$ cat src/rtl/sbox_cfg_loader.sv
// rtl/sbox_cfg_loader.sv - streams 4-bit S-box entries into addressed write strobes
// Full 8x64 table load or single-box reload, with idle timeout and abort.
module sbox_cfg_loader #(
   parameter int TIMEOUT_CYCLES = 255,
   parameter int TO_W           = 16
) (
   input  logic       clk,
   input  logic       rst,
   input  logic       start,
   input  logic       mode_all,
   input  logic [2:0] start_box,
   input  logic       abort,
   input  logic       in_valid,
   input  logic [3:0] in_data,
   output logic       in_ready,
   output logic       edit_sbox,
   output logic [3:0] new_sbox_val,
   output logic [2:0] sbox_sel,
   output logic [1:0] row_sel,
   output logic [3:0] col_sel,
   output logic       busy,
   output logic       done,
   output logic       err
);

   typedef enum logic [1:0] {
      IDLE = 2'd0,
      LOAD = 2'd1,
      DONE = 2'd2,
      ERR  = 2'd3
   } state_t;

   // Counter value seen on the last idle cycle before the timeout fires.
   localparam logic [TO_W-1:0] TO_LAST = TO_W'(TIMEOUT_CYCLES - 1);
   localparam logic [TO_W-1:0] TO_ONE  = TO_W'(1);

   state_t          state, state_nxt;
   logic [8:0]      idx, idx_nxt;
   logic [8:0]      last_idx, last_idx_nxt;
   logic [TO_W-1:0] to_cnt, to_cnt_nxt;
   logic            accept;

   always_comb begin
      state_nxt    = state;
      idx_nxt      = idx;
      last_idx_nxt = last_idx;
      to_cnt_nxt   = to_cnt;
      in_ready     = 1'b0;
      busy         = 1'b0;
      done         = 1'b0;
      err          = 1'b0;
      accept       = 1'b0;
      case (state)
         IDLE: begin
            if (start) begin
               state_nxt    = LOAD;
               idx_nxt      = {(mode_all ? 3'd0 : start_box), 6'd0};
               last_idx_nxt = mode_all ? 9'd511 : {start_box, 6'd63};
               to_cnt_nxt   = '0;
            end
         end
         LOAD: begin
            in_ready = 1'b1;
            busy     = 1'b1;
            accept   = in_valid;
            if (accept) begin
               to_cnt_nxt = '0;
               if (idx == last_idx) begin
                  state_nxt = DONE;
               end else begin
                  idx_nxt = idx + 9'd1;
               end
            end else if (to_cnt == TO_LAST) begin
               state_nxt = ERR;
            end else begin
               to_cnt_nxt = to_cnt + TO_ONE;
            end
            // Abort wins over completion and timeout; the accepted word is still written.
            if (abort) begin
               state_nxt = IDLE;
            end
         end
         DONE: begin
            done      = 1'b1;
            state_nxt = IDLE;
         end
         ERR: begin
            err       = 1'b1;
            state_nxt = IDLE;
         end
         default: state_nxt = IDLE;
      endcase
   end

   always_ff @(posedge clk) begin
      if (rst) begin
         state        <= IDLE;
         idx          <= '0;
         last_idx     <= '0;
         to_cnt       <= '0;
         edit_sbox    <= 1'b0;
         new_sbox_val <= '0;
         sbox_sel     <= '0;
         row_sel      <= '0;
         col_sel      <= '0;
      end else begin
         state     <= state_nxt;
         idx       <= idx_nxt;
         last_idx  <= last_idx_nxt;
         to_cnt    <= to_cnt_nxt;
         edit_sbox <= accept;
         // Address/data hold between strobes so the bank sees a stable bus.
         if (accept) begin
            new_sbox_val <= in_data;
            sbox_sel     <= idx[8:6];
            row_sel      <= idx[5:4];
            col_sel      <= idx[3:0];
         end
      end
   end

endmodule

$ cat config.mk
export PLATFORM = ihp-sg13g2
export DESIGN_NAME = sbox_cfg_loader
export DESIGN_NICKNAME = d
export VERILOG_FILES = /design/src/rtl/sbox_cfg_loader.sv
export SDC_FILE = /design/constraint.sdc
export NUM_CORES = 1
export LEC_CHECK = 0
export BUFFER_PORTS_ARGS = -buffer_cell sg13g2_buf_2
export CAP_MARGIN = 10
export CORE_ASPECT_RATIO = 0.6
export CORE_MARGIN = 35
export CORE_UTILIZATION = 49
export CTS_BUF_LIST = sg13g2_buf_8
export CTS_CLUSTER_SIZE = 7
export DETAILED_ROUTE_END_ITERATION = 7
export PLACE_DENSITY_LB_ADDON = 0.15
export SLEW_MARGIN = 10
export SYNTH_ARGS = -nofsm -noshare
export SYNTH_HDL_FRONTEND = slang
export SYNTH_SLANG_ARGS = --single-unit
$ cat constraint.sdc
create_clock -name clk -period 1.35 [get_ports clk]
set_clock_uncertainty 0.2 [all_clocks]
set_input_delay 0.27 -clock clk [delete_from_list [all_inputs] [get_ports clk]]
set_output_delay 0.27 -clock clk [all_outputs]
set_load 0.01 [all_outputs]
==> results of run 1 <==
## repair_timing
item / in CTS / in global routing
setup buffers: 1 / 11
resized for setup: 3 / 15
endpoints found under the setup margin: 7 / 17
pin swaps: 3 / 15
## worst max-delay path: cells and delay by family, from the launching register on
kind	cells	cell delay (ns)
buf+inv	2	0.23
simple gates	2	0.27
compound gates	3	0.35
flops	1	0.18
## layer usage
metal,up-vias,global-route usage [%],share of wire [%]
Metal5,-,0,0
Metal2,855,8.564,50
Metal1,1117,-,-
Metal3,35,7.111,48
Metal4,0,0,1.8
## metrics by stage
stage | setup WS [ns] | cells | power (mW) | util [%]
floorplan | -0.03598 | 298 | 1.976 | -
global placement | 0.01707 | 361 | 2.037 | 61.65
detailed placement | 0.006623 | 361 | 2.041 | 61.65
CTS | 0.005850 | 374 | 2.889 | 64.75
global route | -0.1142 | 385 | 2.959 | 66.42
finish | -0.02050 | 385 | 2.869 | 66.42
## logic make-up (layout without fill, tap and decap cells)
group	count (synthesis)	after routing	synth area share [%]
AND/OR/NAND/NOR	129	129	27.25
flip-flops	45	45	52.97
AO/OA/AOI/OAI	44	44	9.804
buffers and inverters	18	105	3.880
XOR/XNOR	17	17	5.929
other	1	45	0.1744
## placed cells by master (no fill, tap or decap), types with 4 or more instances in the layout
cell	Yosys	final
a21oi_1	28	24
a21oi_2	0	4
a22oi_1	5	5
buf_1	8	50
buf_2	1	35
buf_8	1	9
dfrbpq_1	45	36
dfrbpq_2	0	9
inv_1	5	7
nand2_1	38	37
nand2b_1	6	6
nand3_1	8	8
nand4_1	8	8
nor2_1	28	27
nor2b_1	7	7
nor3_1	10	10
o21ai_1	11	11
or2_1	5	5
or3_1	4	4
or4_1	4	4
tiehi	1	45
xnor2_1	6	6
xor2_1	11	11
## sequential cells by signal (all words and copies together) (netlist names)
signal,cells
state,2
to_cnt,16
new_sbox_val,4
last_idx,4
col_sel,4
row_sel,2
sbox_sel,3
edit_sbox,1
idx,9
## Yosys cell counts, types with 4 or more instances
| cell | n |
|---|---|
| a21oi_1 | 28 |
| a22oi_1 | 5 |
| buf_1 | 8 |
| dfrbpq_1 | 45 |
| inv_1 | 5 |
| nand2_1 | 38 |
| nand2b_1 | 6 |
| nand3_1 | 8 |
| nand4_1 | 8 |
| nor2_1 | 28 |
| nor2b_1 | 7 |
| nor3_1 | 10 |
| nor4_1 | 4 |
| o21ai_1 | 11 |
| or2_1 | 5 |
| or3_1 | 4 |
| or4_1 | 4 |
| xnor2_1 | 6 |
| xor2_1 | 11 |
## power by group
group / switching, mW / total, mW / internal (mW)
clock network: 0.325 / 0.821 / 0.496
registers: 0.0109 / 1.85 / 1.84
logic: 0.118 / 0.195 / 0.0769
total: 0.454 / 2.87 / 2.41
## final cells by class
type                    instances  area (sq um)
fillers                       406          2709
multi-input cells             190          1829
clock buffers                   9         212.3
inverters                       5         29.03
tie cells                      45         326.6
repair buffers                 88         723.9
clock inverters                 3         16.33
flip-flops and latches         45          2221
## path summary, 6_finish.rpt
path / endpoint / slack [ns] / cells after the start
worst max-delay path: idx[5] / -0.02 / 7
worst min-delay path: state[1] / 0.04 / 2
worst min register to register: new_sbox_val[2] / 0.09 / 2
worst max register to register: idx[5] / -0.02 / 7
==> results_dict.tcl, run 1 <==
set metrics [dict create \
    power_density_nw_per_um2 535.5 \
    crit_type "flip-flop to flip-flop" \
    synth_top_area_share_pct 52.97 \
    num_vias 2007 \
    design_area_sq_um 5358 \
    synth_area_leaders "dfrbpq_1 (53%), nand2_1 (6.6%), a21oi_1 (6.1%)" \
    rsz0062_at_grt "yes" \
    crit_chain "nand2b_1 > inv_2 > nand4_1 > o21ai_1 > buf_2 > a21oi_2 > o21ai_1" \
    slowest_delay_ns 0.20 \
    slowest_stage "o21ai_1" \
    reg2reg_from "state[1]" \
    cts-root-buf "buf_8" \
    synth_area_sq_um 4162 \
    wl_metal4_microns 143 \
    finalNetCount 397 \
    synth.avg_cell_area_sq_um 16.39 \
    hold_violations 0 \
    timing.hold.ws_ns 0.03665 \
    die_w_microns 189.0 \
    dieArea_sq_um 26720 \
    min_path_type "primary input to flip-flop" \
    yosysTopAreaCell "dfrbpq_1" \
    ys.flop_type "dfrbpq_1" \
    drt-total-wl_mm 7.754 \
    cts.sinks 45 \
    drv_cap 0 \
    port_buffers 30 \
    gp_congestion 0.5002 \
    place_area_sq_um 4973 \
    antenna_found_initial 0 \
    wl_metal3_mm 3.695 \
    cts_tree "done" \
    overflow 0 \
    cp-end-kind "flip-flop" \
    ant_nets 0 \
    clk_path_buf_depth 2 \
    vdd_drop_max_v 0.006058 \
    critPathLaunch "state[1]" \
    crit_arrival_ns 1.20 \
    ys_types 27 \
    routed_via_density 5.213 \
    setup_tns_ns -0.05753 \
    yosysSeqAreaShare_pct 52.97 \
    grt_pass1_vias 2061 \
    min_period_over_period_pct 101.5 \
    slew_viol_final 0 \
    drv_fanout 0 \
    fp.dieH_microns 141.4 \
    grtUsageTotal_pct 3.887 \
    cp_common_cell "o21ai_1" \
    p_leak_nw 194.7 \
    min-delay-start "abort" \
    grt_pass1_wl_mm 11.94 \
    dr.pass1.iters 4 \
    slew_headroom_pct 90.49 \
    synth-seq-cells 45 \
    fin_ws_ns -0.02050 \
    period_needed_ns 1.371 \
    wirelength_metal2_mm 3.915 \
    num_io_pins 31 \
    hpwlAfterDp_mm 6.051 \
    rows 18 \
    layout-drive-gt1-share_pct 16.88 \
    grt_max_degree 9 \
    finalSetupViolations 4 \
    syn_inst 254 \
    drc 0 \
    start_util_pct 51.60 \
    tap_cells 0 \
    clkSlewWorstSetupHoldPaths_ns 0.03 \
    cp_max_fo 6 \
    wl_per_cell_microns 20.14 \
    worstPathRequired_ns 1.18 \
    coreArea_sq_um 8067 \
    drt_iter0_markers 69 \
    status "complete, but fails checks" \
    cts_max_level 3 \
    violations "negative setup slack" \
    area_growth_pct 28.73 \
    start_kind "flip-flop" \
    holdBufCountCts 0 \
    clock_latency_ns 0.17 \
    tightestPinTransition_ns 0.2385 \
    diodes 0 \
    max_freq_mhz 729.7 \
    yosysWarnings 1 \
    numCtsBuffers 9 \
]
Power figures use the tool's default switching activity.
==> run 2: changes to the inputs <==
- CORE_MARGIN: 35 -> 25
- HOLD_SLACK_MARGIN: not set -> 0.05
==> run 2 against run 1 <==
Net effect: register-to-register slack improved by 0.02 ns; clock power hardly changed; final area grew 0.78%; non-clock buffer count rose by 4; flip-flop and latch count stayed put; the flow now finishes without violations; total power is essentially flat; die area shrank 23%; via count is 2.5% higher; utilization grew 0.79 points; largest cell class unchanged.
==> results_dict.tcl, run 2 (same netlist as run 1, synthesis figures left out) <==
set metrics [dict create \
    start_kind "flip-flop" \
    place_area_sq_um 5010 \
    num_vias 2057 \
    num_io_pins 31 \
    max_freq_mhz 742.5 \
    min_path_type "primary input to flip-flop" \
    setup_tns_ns 0 \
    numCtsBuffers 9 \
    grt_max_degree 9 \
    rsz0062_at_grt "yes" \
    power_density_nw_per_um2 531.1 \
    regMostFlops "to_cnt" \
    gp_congestion 0.4879 \
    intPower_mw 2.412 \
    cts_max_level 3 \
    final_cell_mix "buf_1 (51), tiehi (45), buf_2 (39)" \
    fp.dieH_microns 121.4 \
    antenna_found_initial 0 \
    cp_max_fo 7 \
    finalSetupViolations 0 \
    hpwlAfterDp_mm 6.076 \
    netSwitchingPower_uw 455.8 \
    routed_via_density 5.288 \
    cts_tree "done" \
    dr.pass1.iters 4 \
    overflow 0 \
    drt-total-wl_mm 7.842 \
    grt_pass1_wl_mm 12.60 \
    slew_headroom_pct 90.79 \
    crit_arrival_ns 1.20 \
    drc 0 \
    clkSlewWorstSetupHoldPaths_ns 0.03 \
    tap_cells 0 \
    multi_input_area_sq_um 1833 \
    coreArea_sq_um 8034 \
    num-fill-cells 406 \
    slew_viol_final 0 \
    slowest_stage "dfrbpq_2" \
    pwr-share-comb_pct 6.7 \
    finalNetCount 401 \
    grtUsageTotal_pct 5.479 \
    drv_cap 0 \
    clock_latency_ns 0.17 \
    hold_violations 0 \
    largest_register_ffs 16 \
    crit_type "flip-flop to flip-flop" \
    start_util_pct 51.81 \
    cts.sinks 45 \
    tightestPinTransition_ns 0.2308 \
    seq_area_sq_um 2219 \
    port_buffers 30 \
    crit_chain "and4_1 > a22oi_1 > o21ai_1 > buf_2 > or3_1 > a21oi_2" \
    cts-root-buf "buf_8" \
    rows 18 \
    seqPwrFrac_pct 64.6 \
    final_common_cell "buf_1" \
    grt_pass1_vias 2143 \
    clockPowerShare_pct 28.7 \
    timing.hold.ws_ns 0.06744 \
    finalPower_mw 2.868 \
    period_needed_ns 1.347 \
    min_period_over_period_pct 99.76 \
    dieArea_sq_um 20510 \
    status "completed" \
    layout-drive-gt1-share_pct 16.97 \
    design_area_sq_um 5400 \
    vdd_drop_max_v 0.006407 \
    drv_fanout 0 \
    sw_frac_of_total_pct 15.89 \
    diodes 0 \
    worstPathRequired_ns 1.20 \
    area_growth_pct 29.73 \
    ant_nets 0 \
    drt_iter0_markers 101 \
    cp-end-kind "flip-flop" \
    die_w_microns 169.0 \
    wl_per_cell_microns 20.16 \
    clk_path_buf_depth 2 \
    reg.largest.list "to_cnt (16), idx (9)" \
    slowest_delay_ns 0.21 \
    p_leak_nw 190.0 \
]
-- run 2: cell types whose count changed in the layout (fill, tap and decap cells not counted), sizes merged --
| cell | previous run | this run |
|---|---|---|
| dlygate4sd3 | 0 | 1 |
| buf | 97 | 100 |
-- run 2: layout make-up --
cell class | instances | area share (%)
tie | 45 | 6.048
clock buffer | 9 | 3.931
inverter | 5 | 0.5376
sequential | 45 | 41.10
clock inverter | 3 | 0.3024
multi-input combinational | 190 | 33.94
timing repair buffer | 92 | 14.15
-- run 2: critical path, delay by kind of cell, from the launching register on --
| kind | cells | cell delay (ns) |
|---|---|---|
| AND/OR/NAND/NOR | 2 | 0.29 |
| AO/OA/AOI/OAI | 3 | 0.35 |
| buffers and inverters | 1 | 0.18 |
| flip-flops | 1 | 0.21 |
-- run 2: final timing paths --
path,start,to,slack (ns),cells after the start
min,in_data[3],new_sbox_val[3],0.07,3
max reg2reg,idx[2],idx[2],0.003,6
min reg2reg,row_sel[1],row_sel[1],0.09,2
max,idx[2],idx[2],0.003,6
-- run 2: per-stage QoR --
stage	std cells	utilization (%)	setup slack [ns]
5_1_grt	389	67.21	-0.08142
3_5_place_dp	365	62.35	-0.02414
6_report	389	67.21	0.003229
4_1_cts	383	66.17	-0.005137
2_1_floorplan	298	-	-0.03598
3_3_place_gp	365	62.35	0.001210
-- run 2: routing by layer --
layer | part of all wire (%) | vias up | GRT usage, % | wire length (microns)
Metal5 | 0 | - | 0 | 0
Metal4 | 2.8 | 0 | 0 | 222
Metal3 | 47 | 48 | 9.652 | 3653
Metal2 | 51 | 884 | 12.62 | 3966
Metal1 | - | 1125 | - | -
-- run 2: what timing repair did --
item | CTS | global route
endpoints found under the setup margin | 13 | 19
hold buffers | 1 | 0
setup buffers | 5 | 6
pin swaps | 5 | 14
hold endpoints to repair | 1 | 0
gates resized for setup | 9 | 10
-- run 2: power by group through the flow --
stage	registers [mW]	clock network (mW)	logic (mW)
floorplan	1.86	0	0.112
global placement	1.86	0	0.176
detailed placement	1.87	0	0.181
CTS	1.85	0.850	0.186
global route	1.85	0.908	0.217
finish	1.85	0.823	0.193
==> run 3: changes to the inputs <==
- CORE_MARGIN: 25 -> 24
- GPL_ROUTABILITY_DRIVEN: not set -> 0
- PLACE_DENSITY: not set -> 0.82
- PLACE_DENSITY_LB_ADDON: 0.15 -> not set
==> run 3 against run 2 <==
Net effect: critical path type unchanged; register-to-register slack better by 0.02 ns; non-clock buffer count fell by 8; wire length grew 0.34%; clock-buffer cell count unchanged.
==> results_dict.tcl, run 3 (same netlist as run 1, synthesis figures left out) <==
set metrics [dict create \
    slew_headroom_pct 89.74 \
    port_buffers 30 \
    num_io_pins 31 \
    wl_per_cell_microns 20.65 \
    clock_latency_ns 0.17 \
    grt_pass1_vias 2091 \
    finalSetupViolations 0 \
    period_needed_ns 1.324 \
    clkSlewWorstSetupHoldPaths_ns 0.03 \
    final_cell_mix "tiehi (45), buf_1 (40), dfrbpq_1 (39), buf_2 (39), nand2_1 (38)" \
    cts-root-buf "buf_8" \
    tightestPinTransition_ns 0.2572 \
    start_util_pct 51.60 \
    num_vias 2074 \
    grtUsageTotal_pct 5.516 \
    largest_register_ffs 16 \
    reg.largest.list "to_cnt (16), idx (9)" \
    numCtsBuffers 9 \
    min_path_type "primary input to flip-flop" \
    finalNetCount 393 \
    cp-end-kind "flip-flop" \
    drv_fanout 0 \
    start_kind "flip-flop" \
    status "completed" \
    crit_type "flip-flop to flip-flop" \
    clk_path_buf_depth 2 \
    num-fill-cells 410 \
    drt_iter0_markers 114 \
    dr.pass1.iters 4 \
    antenna_found_initial 0 \
    rsz0062_at_grt "yes" \
    cts_tree "done" \
    max_freq_mhz 755.1 \
    diodes 0 \
    layout-drive-gt1-share_pct 16.27 \
    finalPower_mw 2.871 \
    vdd_drop_max_v 0.01623 \
    routed_via_density 5.444 \
    worstPathRequired_ns 1.20 \
    regMostFlops "to_cnt" \
    grt_pass1_wl_mm 12.45 \
    slew_viol_final 0 \
    p_leak_nw 193.7 \
    rows 18 \
    hold_violations 0 \
    min_period_over_period_pct 98.10 \
    grt_max_degree 9 \
    coreArea_sq_um 8067 \
    final_common_cell "tiehi" \
    cts.sinks 45 \
    overflow 0 \
    drt-total-wl_mm 7.869 \
    setup_tns_ns 0 \
    tap_cells 0 \
    fp.dieH_microns 119.4 \
    fin_util_pct 66.37 \
    ant_nets 0 \
    cp_max_fo 5 \
    seq_area_sq_um 2215 \
    drv_cap 0 \
    crit_arrival_ns 1.17 \
    multi_input_area_sq_um 1816 \
    cts_max_level 3 \
    die_w_microns 167.0 \
    area_growth_pct 28.64 \
    drc 0 \
    dieArea_sq_um 19940 \
    power_density_nw_per_um2 536.2 \
    hpwlAfterDp_mm 6.021 \
]
-- run 3: cell count changes in the layout (fill, tap and decap cells not counted), sizes merged --
cell,change
buf,-9
dlygate4sd3,+1
-- run 3: critical path, cell delays in order (launching register included) --
cell and delay, ns:
dfrbpq_1 0.19, nand4_1 0.11, buf_2 0.11, nor4_2 0.14, buf_2 0.15, nand4_1 0.12, xor2_1 0.12, nor2_1 0.06
-- run 3: area by class of cell --
type / instances / share of cell area (%)
Clock buffer: 9 / 3.965
Timing Repair Buffer: 84 / 13.79
Clock inverter: 3 / 0.3050
Multi-Input combinational cell: 190 / 33.92
Sequential cell: 45 / 41.38
Inverter: 5 / 0.5422
Tie cell: 45 / 6.100
-- run 3: what timing repair did --
action                                 4_1_cts  5_1_grt
setup buffers                                4        7
pin swaps                                    7        9
setup endpoints to repair                    4       34
endpoints found under the hold margin        1        1
resized for setup                            3        8
hold buffers                                 1        1
-- run 3: report_power, final --
group	total (mW)	switching (mW)	internal, mW
Combinational	0.190	0.111	0.0787
Sequential	1.85	0.0132	1.84
Clock	0.829	0.332	0.496
-- run 3: worst paths after layout --
path	cells past startpoint	slack [ns]	from	end
min reg2reg	2	0.09	row_sel[0]	row_sel[0]
max	7	0.03	to_cnt[1]	to_cnt[11]
max reg2reg	7	0.03	to_cnt[1]	to_cnt[11]
min	3	0.07	in_data[1]	new_sbox_val[1]
-- run 3: metal layers --
layer	part of all wire [%]	GRT usage [%]	wire length, microns
Metal5	0	0	0
Metal4	2.4	0	191
Metal3	46	9.299	3602
Metal2	52	13.26	4075
-- run 3: through the flow --
stage,area [sq um],hold slack (ns),setup WS [ns],cells
floorplan,4483,0.07837,-0.03598,298
global placement,4977,0.08313,0.005754,357
detailed placement,4977,0.08829,-0.06953,357
CTS,5265,0.05102,-0.02593,374
global route,5354,0.05949,-0.05841,381
finish,5354,0.07069,0.02561,381
